==> src/rtl/cache_arbiter_pkg.sv <==
// cache_arbiter_pkg: shared line/word types and arbiter state encoding
// Provides lc3b_c_line (128-bit cache line), lc3b_word (16-bit address)
// and lc3b_arb_state (the arbiter FSM states).
package cache_arbiter_pkg;
  typedef logic [127:0] lc3b_c_line;
  typedef logic [15:0] lc3b_word;
  typedef enum logic [1:0] {arb_idle, arb_grant_i, arb_grant_d, arb_done} lc3b_arb_state;
  localparam int ARB_LINE_WIDTH = 128;
  localparam int ARB_MAX_D_STREAK = 4;
endpackage

==> src/rtl/cache_arbiter.sv <==
// cache_arbiter: shares the pmem line port between I-cache (A) and D-cache (B) miss paths
// Ports:
//   clk, reset (async, active-high)
//   icache_read/addr in, icache_rdata/resp out      : I-cache line fills
//   dcache_read/write/addr/wdata in, rdata/resp out : D-cache fills and writebacks
//   pmem_read/write/addr/wdata out, pmem_rdata/resp in : physical memory line port
// D requests win unless an I fill has waited through MAX_D_STREAK consecutive D grants.
module cache_arbiter
  import cache_arbiter_pkg::*;
#(
  parameter int LINE_WIDTH = ARB_LINE_WIDTH,
  parameter int MAX_D_STREAK = ARB_MAX_D_STREAK
) (
  input  logic                  clk,
  input  logic                  reset,
  input  logic                  icache_read,
  input  lc3b_word              icache_addr,
  output logic [LINE_WIDTH-1:0] icache_rdata,
  output logic                  icache_resp,
  input  logic                  dcache_read,
  input  logic                  dcache_write,
  input  lc3b_word              dcache_addr,
  input  logic [LINE_WIDTH-1:0] dcache_wdata,
  output logic [LINE_WIDTH-1:0] dcache_rdata,
  output logic                  dcache_resp,
  output logic                  pmem_read,
  output logic                  pmem_write,
  output lc3b_word              pmem_addr,
  output logic [LINE_WIDTH-1:0] pmem_wdata,
  input  logic [LINE_WIDTH-1:0] pmem_rdata,
  input  logic                  pmem_resp
);
  localparam int STREAK_W = $clog2(MAX_D_STREAK + 1);
  localparam logic [STREAK_W-1:0] STREAK_MAX = STREAK_W'(MAX_D_STREAK);
  lc3b_arb_state state_q, state_d;
  logic [STREAK_W-1:0] streak_q, streak_d;
  lc3b_word addr_q, addr_d;
  logic [LINE_WIDTH-1:0] wdata_q, wdata_d;
  logic write_q, write_d;
  logic d_req, d_wins;
  assign d_req = dcache_read | dcache_write;
  // I only overtakes a pending D request once the D streak has saturated.
  assign d_wins = d_req & (~icache_read | (streak_q < STREAK_MAX));
  always_comb begin
    state_d = state_q;
    streak_d = streak_q;
    addr_d = addr_q;
    wdata_d = wdata_q;
    write_d = write_q;
    unique case (state_q)
      arb_idle:
        if (d_wins) begin
          state_d = arb_grant_d;
          addr_d = dcache_addr;
          wdata_d = dcache_wdata;
          write_d = dcache_write;
          streak_d = !icache_read ? '0 : (streak_q == STREAK_MAX) ? streak_q : streak_q + STREAK_W'(1);
        end else if (icache_read) begin
          state_d = arb_grant_i;
          addr_d = icache_addr;
          streak_d = '0;
        end
      arb_grant_i, arb_grant_d: state_d = pmem_resp ? arb_done : state_q;
      arb_done: state_d = arb_idle;
    endcase
  end
  always_ff @(posedge clk or posedge reset) begin
    if (reset) begin
      state_q <= arb_idle;
      streak_q <= '0;
      addr_q <= '0;
      wdata_q <= '0;
      write_q <= 1'b0;
    end else begin
      state_q <= state_d;
      streak_q <= streak_d;
      addr_q <= addr_d;
      wdata_q <= wdata_d;
      write_q <= write_d;
    end
  end
  assign pmem_read = (state_q == arb_grant_i) | ((state_q == arb_grant_d) & ~write_q);
  assign pmem_write = (state_q == arb_grant_d) & write_q;
  assign pmem_addr = addr_q;
  assign pmem_wdata = wdata_q;
  assign icache_resp = pmem_resp & (state_q == arb_grant_i);
  assign dcache_resp = pmem_resp & (state_q == arb_grant_d);
  assign icache_rdata = icache_resp ? pmem_rdata : '0;
  assign dcache_rdata = dcache_resp ? pmem_rdata : '0;
`ifndef SYNTHESIS
  a_resp_onehot: assert property (@(posedge clk) disable iff (reset) !(icache_resp && dcache_resp));
  a_no_rw_strobe: assert property (@(posedge clk) disable iff (reset) !(pmem_read && pmem_write));
  a_strobe_stable: assert property (@(posedge clk) disable iff (reset)
    ((state_q inside {arb_grant_i, arb_grant_d}) && ($past(state_q) == state_q)) |-> $stable({pmem_read, pmem_write}));
  a_d_req_legal: assert property (@(posedge clk) disable iff (reset) !(dcache_read && dcache_write));
`endif
endmodule

==> config.mk <==
export PLATFORM = ihp-sg13g2
export DESIGN_NAME = cache_arbiter
export DESIGN_NICKNAME = d
export VERILOG_FILES = /design/src/rtl/cache_arbiter_pkg.sv /design/src/rtl/cache_arbiter.sv
export SDC_FILE = /design/constraint.sdc
export NUM_CORES = 1
export LEC_CHECK = 0
export ABC_AREA = 1
export BUFFER_PORTS_ARGS = -buffer_cell sg13g2_buf_2
export CAP_MARGIN = 25
export CORE_UTILIZATION = 35
export DETAILED_ROUTE_END_ITERATION = 8
export PLACE_DENSITY = 0.65
export SYNTH_ARGS = -nofsm -noshare
export SYNTH_HDL_FRONTEND = slang
export SYNTH_SLANG_ARGS = --single-unit
==> constraint.sdc <==
create_clock -name clk -period 4.83 [get_ports clk]
set_input_delay 0.966 -clock clk [delete_from_list [all_inputs] [get_ports clk]]
set_output_delay 0.966 -clock clk [all_outputs]
set_load 0.005 [all_outputs]
# After elaboration in Yosys (flattened, before gate mapping)
# Index checks and enable logic that the tools add are counted.
# word_totals
elab_cells,43
inputBits,294
ff_bits,150
# classes
n_mux,12
magnitude_cmp,1
eq_ne,7
n_bitwise,10
addsub,1
reduce_logical,7
# ops
operator,count
$mux W128,2
$mux W16,2
$mux W3,4
$mux W2,3
$ne A3 B3 Y1 const B,2
$pmux W2 S3,1
$reduce_and A2 Y1,3
$and A1 B1 Y1,5
$eq A2 B2 Y1 const B,2
$add A3 B1 Y3 const B,1
$eq A3 B3 Y1 const B,1
$lt A3 B3 Y1 const B,1
$or A1 B1 Y1,3
$reduce_and A3 Y1,1
$eq A2 B1 Y1 const B,1
$logic_not A2 Y1,1
$ne A2 B2 Y1 const B,1
$not A1 Y1,2
$reduce_bool A2 Y1,1
$reduce_or A2 Y1,1

# Logic depth before layout (Yosys ltp)
# Gate-level depths: netlist of run 1.
# logic_depth
depth_word,5
mapped_depth,8
mapped_depth_nobuf,7

# Worst setup path after synthesis of run 1
# Ideal clock, no wire load.
# synth_timing
path_type,input -> output
from,input pmem_resp
to,output icache_rdata[100]
cell_stages,6
t_arrival_ns,1.416
slack_ns,2.448
path_cell_list,inv_1 > nor2_1 > inv_2 > buf_4 > buf_4 > nor2_1
# synth_via
elab_chain_cells,2
# synth_lines
element,line,text
from (decl),cache_arbiter.sv:31,input logic pmem_resp
$and A1 B1 Y1,cache_arbiter.sv:86,assign icache_resp = pmem_resp & (state_q == arb_grant_i);
named net icache_resp,cache_arbiter.sv:19,"output logic icache_resp,"
$mux W128,cache_arbiter.sv:88,assign icache_rdata = icache_resp ? pmem_rdata : '0;
to (decl),cache_arbiter.sv:18,"output logic [LINE_WIDTH-1:0] icache_rdata,"
# The timed path passes the listed nets, and every way through them passes these cells.

# Final worst setup path of run 1
# layout_timing
from,input pmem_resp
to,output dcache_rdata[28]
# layout_via
elab_chain_cells,2
# layout_lines
element,line,text
$and A1 B1 Y1,cache_arbiter.sv:87,assign dcache_resp = pmem_resp & (state_q == arb_grant_d);
$mux W128,cache_arbiter.sv:89,assign dcache_rdata = dcache_resp ? pmem_rdata : '0;
to (decl),cache_arbiter.sv:24,"output logic [LINE_WIDTH-1:0] dcache_rdata,"
# Every way passes these cells.

==> results of run 1 <==
[flip-flops by register name, summed over array words and instances, names as in the netlist]
register    flops
pmem_addr      16
state_q         2
streak_q        3
write_q         1
pmem_wdata    128
[worst min-delay path by stage]
| stage | startpoint | to | slack (ns) | cells past startpoint |
|---|---|---|---|---|
| 5_1_grt | pmem_wdata[37] | pmem_wdata[37] | 0.29 | 2 |
| 2_1_floorplan | streak_q[1] | streak_q[1] | 0.26 | 2 |
| 6_report | pmem_wdata[81] | pmem_wdata[81] | 0.28 | 2 |
| 3_5_place_dp | streak_q[1] | streak_q[1] | 0.28 | 2 |
| 3_3_place_gp | streak_q[1] | streak_q[1] | 0.27 | 2 |
| 4_1_cts | pmem_wdata[50] | pmem_wdata[50] | 0.29 | 2 |
[cell families (layout without fill, tap and decap cells)]
family          count (synthesis)  after routing  share of synthesized area
simple gates                  497            497                      0.250
buf+inv                       330           1138                      0.174
flops                         150            150                      0.493
compound gates                135            135                     0.0825
xor+xnor                        1              1                   0.000974
[layout make-up]
type	count	area, µm²	area share
clock inverter	10	54.4	0.00242
multi-input combinational	633	4970	0.221
sequential	150	7350	0.327
inverter	268	1460	0.0650
clock buffer	49	1500	0.0669
timing repair buffer	811	7150	0.318
[per-layer routing]
metal	up-vias	global-route usage
Metal1	4950	-
Metal3	216	0.221
Metal4	0	0.00143
Metal2	4504	0.270
Metal5	-	0
[power by group through the flow]
stage,Sequential [mW],Combinational [mW],Clock (mW)
5_1_grt,2.75,1.97,1.48
4_1_cts,2.71,1.79,1.42
3_3_place_gp,2.70,1.76,0
3_5_place_dp,2.71,1.79,0
2_1_floorplan,2.70,0.934,0
6_report,2.71,1.78,1.41
[synth_stat cells (all sizes together)]
| master | count |
|---|---|
| nor2b | 2 |
| buf | 62 |
| nand3 | 19 |
| dfrbpq | 150 |
| o21ai | 131 |
| nand2b | 32 |
| xnor2 | 1 |
| inv | 268 |
| nor2 | 265 |
| nand2 | 178 |
| a21oi | 4 |
| nor3 | 1 |
[per-stage QoR]
step / hold WS, ns / instances / worst slack [ns] / util
detailed placement: 0.281 / 1862 / 1.73 / 0.498
floorplan: 0.262 / 1113 / 1.10 / -
global route: 0.293 / 1921 / 1.58 / 0.535
CTS: 0.288 / 1921 / 1.72 / 0.535
global placement: 0.272 / 1862 / 1.75 / 0.498
finish: 0.284 / 1921 / 1.70 / 0.535
[tightest hold or removal path, delay by kind of cell (launching register included)]
kind / cells / cell delay, ns
simple gates: 1 / 0.04
compound gates: 1 / 0.04
flops: 1 / 0.17
==> results.sh, run 1 <==
export IMPL_cp_cell_sequence="buf_2, inv_1, nor2_2, inv_1, buf_1, buf_1, buf_1, buf_1, nor2_1, buf_2"
export IMPL_post_cts_resized=0
export IMPL_cts_setup_buffers=0
export IMPL_drtPass1Iterations=4
export IMPL_cp_num_cells=10
export IMPL_n_antenna_cell=0
export IMPL_switching_share=0.273
export IMPL_ys_seq_area_frac=0.493
export IMPL_cpPeakStageDelay_ns=0.21
export IMPL_grt_max_degree=17
export IMPL_synthTopCellsByArea="dfrbpq_1 (49%), nor2_1 (13%), inv_1 (9.7%)"
export IMPL_fill_cells=2539
export IMPL_maxCapViolCount=0
export IMPL_drc=0
export IMPL_avgSynthCellArea_um2=13.4
export IMPL_dr_wl_metal4_mm=1.32
export IMPL_leakagePower_nw=1360
export IMPL_synth_top_cell_by_area="dfrbpq_1"
export IMPL_setup_viol=0
export IMPL_syn2layout_area_growth_pct=50.9
export IMPL_startpoint="pmem_resp"
export IMPL_ir_worst_vdd_v=0.00764
export IMPL_routabilityCongestion=0.681
export IMPL_synth_warnings=1
export IMPL_die_area_mm2=0.0582
export IMPL_cp_data_arrival_time_ns=2.16
export IMPL_violations="fanout limit"
export IMPL_wl_per_cell_um=29.5
export IMPL_placedInstanceArea_mm2=0.0209
export IMPL_well_tap_count=0
export IMPL_crit_family="buffers and inverters"
export IMPL_hpwl_mm=50.2
export IMPL_grt_pass1_wl_mm=77.8
export IMPL_crit_buf_inv=8
export IMPL_insertion_delay_ns=0.37
export IMPL_cts_buffers=49
export IMPL_vias_per_cell=5.03
export IMPL_power_per_cell_area_mw_per_mm2=262
export IMPL_ys_ff_latch=150
export IMPL_die_h_um=241
export IMPL_start_util=0.355
export IMPL_worst_hold_path_type="flip-flop to flip-flop"
export IMPL_p_seq_frac=0.459
export IMPL_clockPowerShare=0.239
export IMPL_final_max_slew_viol_count=0
export IMPL_wl_metal3_mm=28.4
export IMPL_synthDistinctLibCells=19
export IMPL_max_freq_mhz=320
export IMPL_grt_pass1_vias=9782
export IMPL_min_period_ns=3.13
export IMPL_status="finished, violations left"
export IMPL_die_w_um=241
export IMPL_overflow=0
export IMPL_rr_endpoint="pmem_wdata[72]"
export IMPL_intPower_mw=4.28
export IMPL_cp_start_kind="primary input"
export IMPL_vias=9670
export IMPL_finClkSkew_ns=0.0142
export IMPL_clk_transition_reported_paths_ns=0.02
export IMPL_cpMostUsedCell="buf_1"
export IMPL_cts_max_level=5
export IMPL_port_buffers=697
export IMPL_crit_end="dcache_rdata[28]"
export IMPL_synth_nets=1407
export IMPL_num_rows=54
export IMPL_final_common_cell="buf_2"
export IMPL_first_iter_violations=541
export IMPL_end_kind="primary output"
export IMPL_clockBufferDepth=3
export IMPL_ff2ff_path_depth=10
export IMPL_critPathKind="primary input to primary output"
export IMPL_mostFrequentLayoutCells="buf_2 (697), inv_1 (276), nor2_1 (261), nand2_1 (177), dfrbpq_1 (150)"
export IMPL_drv_fanout=1
export IMPL_regToRegSetupSlack_ns=3.04
export IMPL_routed_wl_mm=56.6
export IMPL_cts_root_buf="buf_8"
export IMPL_slowest_stage="buf_1"
export IMPL_combPwrFrac=0.302
export IMPL_fin_area_mm2=0.0225
export IMPL_worst_pin_slew_ns=0.233
export IMPL_setup_tns_ns=0
export IMPL_coreArea_mm2=0.0420
export IMPL_drive_above_1_share=0.393
export IMPL_r2r_start="state_q[0]"
export IMPL_routed_top_layer="Metal4"
export IMPL_cts_tree="done"
export IMPL_final_hold_viol_count=0
export IMPL_clkSinkCount=150
export IMPL_ios=698
export IMPL_syn_inst=1113
export IMPL_max_slew_margin=0.907
export IMPL_postRouteAntennaNets=0
export IMPL_rsz0062_at_grt="no"
export IMPL_num_nets_final=2207
export IMPL_grt_antenna_before_repair=0
export IMPL_drt_metal2_wl_mm=27.0
export IMPL_syn_cell_area_mm2=0.0149
export IMPL_grtUsageTotal=0.122
export IMPL_required_ns=3.86
export IMPL_cp_max_fo=8
export IMPL_cts_hold_buffers=0
export IMPL_synth_top_area_frac=0.493
export IMPL_fin_crit_sh=0.648
export IMPL_p_switching_mw=1.61
export IMPL_p_total_mw=5.90
Note: power is estimated with default switching activity, not from simulation.
==> run 2, diff against run 1 <==
--- a/config.mk
+++ b/config.mk
@@ -5,12 +5,13 @@
 export SDC_FILE = /design/constraint.sdc
 export NUM_CORES = 1
 export LEC_CHECK = 0
-export ABC_AREA = 1
+export ABC_AREA = 0
 export BUFFER_PORTS_ARGS = -buffer_cell sg13g2_buf_2
 export CAP_MARGIN = 25
-export CORE_UTILIZATION = 35
+export CORE_AREA = 18 18 218 221
 export DETAILED_ROUTE_END_ITERATION = 8
-export PLACE_DENSITY = 0.65
+export DIE_AREA = 0 0 236 239
+export PLACE_DENSITY = 0.7
 export SYNTH_ARGS = -nofsm -noshare
 export SYNTH_HDL_FRONTEND = slang
 export SYNTH_SLANG_ARGS = --single-unit
==> constraint.sdc (replaced) <==
create_clock -name clk -period 2.55 [get_ports clk]
set_input_delay 0.51 -clock clk [delete_from_list [all_inputs] [get_ports clk]]
set_output_delay 0.51 -clock clk [all_outputs]
set_load 0.005 [all_outputs]
==> run 2 against run 1 <==
Effect of this change:
- the flow still finishes with violations (fanout limit)
- worst hold slack better by 0.032 ns
- sequential power grew 92%
- clock skew is 0.0055 ns lower
- sequential share of layout area up 1.5 points
- synthesized area is 7.4% lower
- design area is 4.3% lower
- critical path depth shrank 3
- combinational power increased by 110%
- count of clock-buffer cells in the layout unchanged
- first-iteration DRC count down 16%
- wire length is 7.8% lower
- largest cell class unchanged
- highest routed layer is now Metal5
==> results.sh, run 2 <==
export IMPL_status="finished, violations left"
export IMPL_violations="fanout limit"
export IMPL_cts_root_buf="buf_8"
export IMPL_syn_inst=647
export IMPL_vias_per_cell=5.37
export IMPL_clockBufferDepth=3
export IMPL_synth_warnings=1
export IMPL_ff2ff_path_depth=5
export IMPL_regArea_mm2=0.00735
export IMPL_postRouteAntennaNets=0
export IMPL_synth_flop_cell="dfrbpq_1"
export IMPL_wl_per_cell_um=35.9
export IMPL_cp_data_arrival_time_ns=1.67
export IMPL_grt_max_degree=17
export IMPL_grt_pass1_wl_mm=71.3
export IMPL_routed_wl_mm=52.2
export IMPL_die_area_mm2=0.0564
export IMPL_power_per_cell_area_mw_per_mm2=537
export IMPL_ios=698
export IMPL_r2r_start="streak_q[2]"
export IMPL_required_ns=2.04
export IMPL_fill_cells=2145
export IMPL_num_nets_final=1741
export IMPL_max_slew_margin=0.883
export IMPL_vias=7814
export IMPL_post_cts_resized=0
export IMPL_synth_nets=941
export IMPL_worst_pin_slew_ns=0.292
export IMPL_leakagePower_nw=1360
export IMPL_multiInputGateArea_mm2=0.00551
export IMPL_avgSynthCellArea_um2=21.3
export IMPL_cts_max_level=5
export IMPL_startpoint="state_q[1]"
export IMPL_worst_hold_path_type="flip-flop to flip-flop"
export IMPL_largest_reg_flops=128
export IMPL_cp_max_fo=8
export IMPL_hpwl_mm=45.3
export IMPL_grt_pass1_vias=8429
export IMPL_well_tap_count=0
export IMPL_grt_antenna_before_repair=0
export IMPL_synth_area_mux_share=0.213
export IMPL_setup_tns_ns=0
export IMPL_port_buffers=697
export IMPL_clk_transition_reported_paths_ns=0.02
export IMPL_setup_viol=0
export IMPL_mostFrequentLayoutCells="buf_2 (702), and2_1 (258), mux2_1 (162), dfrbpq_1 (150), buf_1 (95)"
export IMPL_syn2layout_area_growth_pct=55.9
export IMPL_drtPass1Iterations=4
export IMPL_insertion_delay_ns=0.38
export IMPL_final_common_cell="buf_2"
export IMPL_coreArea_mm2=0.0400
export IMPL_cts_buffers=49
export IMPL_ys_ff_latch=150
export IMPL_final_max_slew_viol_count=0
export IMPL_final_hold_viol_count=0
export IMPL_start_util=0.345
export IMPL_fin_crit_sh=0.856
export IMPL_rr_endpoint="pmem_wdata[79]"
export IMPL_die_w_um=236
export IMPL_rsz0062_at_grt="no"
export IMPL_hold_start="pmem_wdata[122]"
export IMPL_ir_worst_vdd_v=0.00807
export IMPL_synth_simple_gate_area_frac=0.181
export IMPL_regToRegSetupSlack_ns=1.02
export IMPL_synth_top_area_frac=0.532
export IMPL_cts_tree="done"
export IMPL_fin_util=0.538
export IMPL_critPathKind="flip-flop to primary output"
export IMPL_cp_start_kind="flip-flop"
export IMPL_synth_top_cell_by_area="dfrbpq_1"
export IMPL_synthXorXnorAreaFrac=0
export IMPL_yosysMostFrequentCell="and2_1"
export IMPL_synthTopCellsByArea="dfrbpq_1 (53%), mux2_1 (21%), and2_1 (17%)"
export IMPL_clkSinkCount=150
export IMPL_min_period_ns=2.18
export IMPL_max_freq_mhz=458
export IMPL_drive_above_1_share=0.518
export IMPL_synth_compound_area_frac=0.00565
export IMPL_cts_hold_buffers=0
export IMPL_drv_fanout=1
export IMPL_synth_comb_area_leader="multiplexers"
export IMPL_syn_cell_area_mm2=0.0138
export IMPL_crit_end="dcache_rdata[46]"
export IMPL_routabilityCongestion=0.691
export IMPL_drc=0
export IMPL_num_rows=53
export IMPL_finClkSkew_ns=0.00871
export IMPL_ys_seq_area_frac=0.532
export IMPL_synthDistinctLibCells=22
export IMPL_first_iter_violations=453
export IMPL_maxCapViolCount=0
export IMPL_grtUsageTotal=0.115
export IMPL_holdWs_ns=0.315
export IMPL_end_kind="primary output"
export IMPL_overflow=0
export IMPL_cts_setup_buffers=0
export IMPL_synth_common_cells="and2_1 (258), mux2_1 (162), dfrbpq_1 (150)"
export IMPL_die_h_um=239
export IMPL_n_antenna_cell=0
-- run 2: layer usage --
layer / vias to the layer above / GRT usage / wire length, µm
Metal1: 3848 / - / -
Metal2: 3811 / 0.261 / 25300
Metal3: 153 / 0.202 / 25900
Metal4: 2 / 0.00136 / 933
Metal5: - / 0.000372 / 37
-- run 2: layout make-up --
type	count	area share
flip-flops and latches	150	0.342
repair buffers	798	0.329
multi-input cells	445	0.256
clock buffers	49	0.0699
clock inverters	10	0.00253
inverters	3	0.000843
-- run 2: worst max-delay path, stage by stage (launching register included) --
cell	delay [ns]
dfrbpq_1	0.23
nor2b_1	0.17
and2_1	0.22
buf_2	0.16
buf_1	0.14
buf_1	0.17
and2_1	0.12
buf_2	0.08
-- run 2: cells by family (layout without fill, tap and decap cells) --
| group | Yosys count | in the layout |
|---|---|---|
| DFF | 150 | 150 |
| and+or+nand+nor | 275 | 275 |
| buffers and inverters | 52 | 860 |
| AOI/OAI and AO/OA | 8 | 8 |
| muxes | 162 | 162 |
-- run 2: worst min-delay path by stage --
stage / endpoint / depth (start not counted) / slack [ns]
5_1_grt: pmem_wdata[114] / 2 / 0.29
3_5_place_dp: pmem_wdata[78] / 1 / 0.31
3_3_place_gp: pmem_addr[9] / 1 / 0.31
2_1_floorplan: streak_q[2] / 2 / 0.29
4_1_cts: pmem_wdata[8] / 2 / 0.31
6_report: pmem_wdata[122] / 1 / 0.32
-- run 2: stage by stage --
stage	std cells	power [mW]	worst slack, ns	cell area [µm²]
after global placement	1396	8.80	0.627	20000
after floorplan	647	7.13	0.528	13800
after CTS	1455	11.6	0.363	21500
after global routing	1455	12.0	0.221	21500
final	1455	11.6	0.366	21500
after detailed placement	1396	8.84	0.584	20000
-- run 2: where the power goes --
group          total (mW)  internal, mW  switching (mW)
registers            5.21          4.82           0.393
clock network        2.70          1.87           0.830
logic                3.65          2.10            1.54
==> run 3, diff against run 2 <==
--- a/config.mk
+++ b/config.mk
@@ -5,13 +5,12 @@
 export SDC_FILE = /design/constraint.sdc
 export NUM_CORES = 1
 export LEC_CHECK = 0
-export ABC_AREA = 0
 export BUFFER_PORTS_ARGS = -buffer_cell sg13g2_buf_2
 export CAP_MARGIN = 25
-export CORE_AREA = 18 18 218 221
+export CORE_ASPECT_RATIO = 0.8
+export CORE_UTILIZATION = 35
 export DETAILED_ROUTE_END_ITERATION = 8
-export DIE_AREA = 0 0 236 239
-export PLACE_DENSITY = 0.7
+export PLACE_DENSITY = 0.67
 export SYNTH_ARGS = -nofsm -noshare
 export SYNTH_HDL_FRONTEND = slang
 export SYNTH_SLANG_ARGS = --single-unit
==> constraint.sdc (replaced) <==
create_clock -name clk -period 2.4 [get_ports clk]
set_input_delay 0.48 -clock clk [delete_from_list [all_inputs] [get_ports clk]]
set_output_delay 0.48 -clock clk [all_outputs]
set_load 0.005 [all_outputs]
==> run 3 against run 2 <==
Effect of this change:
- the run still ends with fanout limit unresolved
- critical path depth unchanged
- worst setup slack worse by 0.10 ns
- sequential power rose by 6.5%
- wire length increased by 18%
- register-to-register slack worse by 0.12 ns
- worst hold slack worse by 0.016 ns
- global-route usage grew 2.6 points
- critical endpoint is now dcache_rdata[35]
- largest cell class unchanged
==> results.sh, run 3 (synthesized netlist as in run 2, its figures left out) <==
export IMPL_mostFrequentLayoutCells="buf_2 (701), and2_1 (258), mux2_1 (162), dfrbpq_1 (150), buf_1 (96)"
export IMPL_max_freq_mhz=469
export IMPL_wl_per_cell_um=42.3
export IMPL_drtPass1Iterations=4
export IMPL_required_ns=1.92
export IMPL_fill_cells=2127
export IMPL_overflow=0
export IMPL_clockBufferDepth=3
export IMPL_postRouteAntennaNets=0
export IMPL_wl_metal3_mm=28.7
export IMPL_ff2ff_path_depth=6
export IMPL_finClkSkew_ns=0.0124
export IMPL_drive_above_1_share=0.517
export IMPL_setup_tns_ns=0
export IMPL_holdWs_ns=0.299
export IMPL_well_tap_count=0
export IMPL_coreArea_mm2=0.0386
export IMPL_status="finished, violations left"
export IMPL_multiInputGateArea_mm2=0.00551
export IMPL_num_nets_final=1740
export IMPL_cts_buffers=49
export IMPL_die_w_um=257
export IMPL_cp_max_fo=8
export IMPL_regToRegSetupSlack_ns=0.90
export IMPL_rr_endpoint="pmem_wdata[57]"
export IMPL_startpoint="state_q[1]"
export IMPL_hold_start="dcache_wdata[27]"
export IMPL_routabilityCongestion=0.839
export IMPL_leakagePower_nw=1250
export IMPL_maxCapViolCount=0
export IMPL_grt_max_degree=17
export IMPL_hpwl_mm=54.4
export IMPL_max_slew_margin=0.872
export IMPL_vias_per_cell=5.67
export IMPL_whs_endpoint="pmem_wdata[27]"
export IMPL_drc=0
export IMPL_rsz0062_at_grt="no"
export IMPL_dr_wl_metal4_mm=3.84
export IMPL_whs_path_depth=2
export IMPL_grt_antenna_before_repair=0
export IMPL_clkSinkCount=150
export IMPL_cts_tree="done"
export IMPL_drt_metal2_wl_mm=28.2
export IMPL_end_kind="primary output"
export IMPL_fin_util=0.557
export IMPL_cts_root_buf="buf_8"
export IMPL_grt_pass1_wl_mm=80.8
export IMPL_clk_transition_reported_paths_ns=0.03
export IMPL_power_per_cell_area_mw_per_mm2=573
export IMPL_routed_wl_mm=61.5
export IMPL_start_util=0.358
export IMPL_worst_slack_ns=0.266
export IMPL_n_antenna_cell=0
export IMPL_syn2layout_area_growth_pct=55.7
export IMPL_r2r_start="streak_q[2]"
export IMPL_pre_cts_ws_ns=0.451
export IMPL_insertion_delay_ns=0.37
export IMPL_die_area_mm2=0.0546
export IMPL_min_period_ns=2.13
export IMPL_post_cts_resized=0
export IMPL_fin_crit_sh=0.889
export IMPL_vias=8245
export IMPL_grtUsageTotal=0.141
export IMPL_port_buffers=697
export IMPL_final_hold_viol_count=0
export IMPL_violations="fanout limit"
export IMPL_worst_hold_path_type="primary input to flip-flop"
export IMPL_final_common_cell="buf_2"
export IMPL_cp_start_kind="flip-flop"
export IMPL_grt_pass1_vias=8599
export IMPL_cts_setup_buffers=0
export IMPL_setup_viol=0
export IMPL_cp_data_arrival_time_ns=1.65
export IMPL_first_iter_violations=516
export IMPL_worst_pin_slew_ns=0.322
export IMPL_critPathKind="flip-flop to primary output"
export IMPL_num_rows=46
export IMPL_cts_hold_buffers=0
export IMPL_die_h_um=213
export IMPL_final_max_slew_viol_count=0
export IMPL_regArea_mm2=0.00735
export IMPL_drv_fanout=1
export IMPL_cts_max_level=5
export IMPL_ir_worst_vdd_v=0.00729
export IMPL_ios=698
export IMPL_largest_reg_flops=128
-- run 3: changes by cell type in the layout (fill, tap and decap cells not counted) --
cell / before / now
buf_2: 702 / 701
buf_1: 95 / 96
buf_8: 34 / 33
-- run 3: per-stage QoR --
stage / cell area (µm²) / cells / total power, mW
floorplan: 13800 / 647 / 7.58
global placement: 19900 / 1395 / 9.42
detailed placement: 19900 / 1395 / 9.45
CTS: 21500 / 1454 / 12.4
global route: 21500 / 1454 / 12.8
finish: 21500 / 1454 / 12.3
-- run 3: worst max path at each step --
stage	slack [ns]	cells past startpoint	end
2_1_floorplan	0.41	1	pmem_addr[0]
3_3_place_gp	0.53	8	pmem_wdata[102]
3_5_place_dp	0.45	8	pmem_wdata[57]
4_1_cts	0.25	7	dcache_rdata[35]
5_1_grt	0.13	7	dcache_rdata[35]
6_report	0.27	7	dcache_rdata[35]
-- run 3: critical path: stages, from the launching register on --
cell and delay (ns):
dfrbpq_1 0.23, nor2b_1 0.18, and2_1 0.19, buf_1 0.17
buf_1 0.16, buf_1 0.15, and2_1 0.12, buf_2 0.08
-- run 3: cell type report --
type,instances,area share
clock buffer,49,0.0700
clock inverter,10,0.00253
inverter,3,0.000844
multi-input combinational,445,0.256
sequential,150,0.342
timing repair buffer,797,0.328
-- run 3: power by group --
group	switching (mW)	internal (mW)
logic	1.68	2.23
clock network	0.873	1.99
registers	0.427	5.12
-- run 3: routing by layer --
layer,vias to the layer above,share of wire,GRT usage
Metal3,313,0.47,0.238
Metal5,-,0.012,0.00555
Metal4,41,0.062,0.0216
Metal1,3850,-,-
Metal2,4041,0.46,0.306
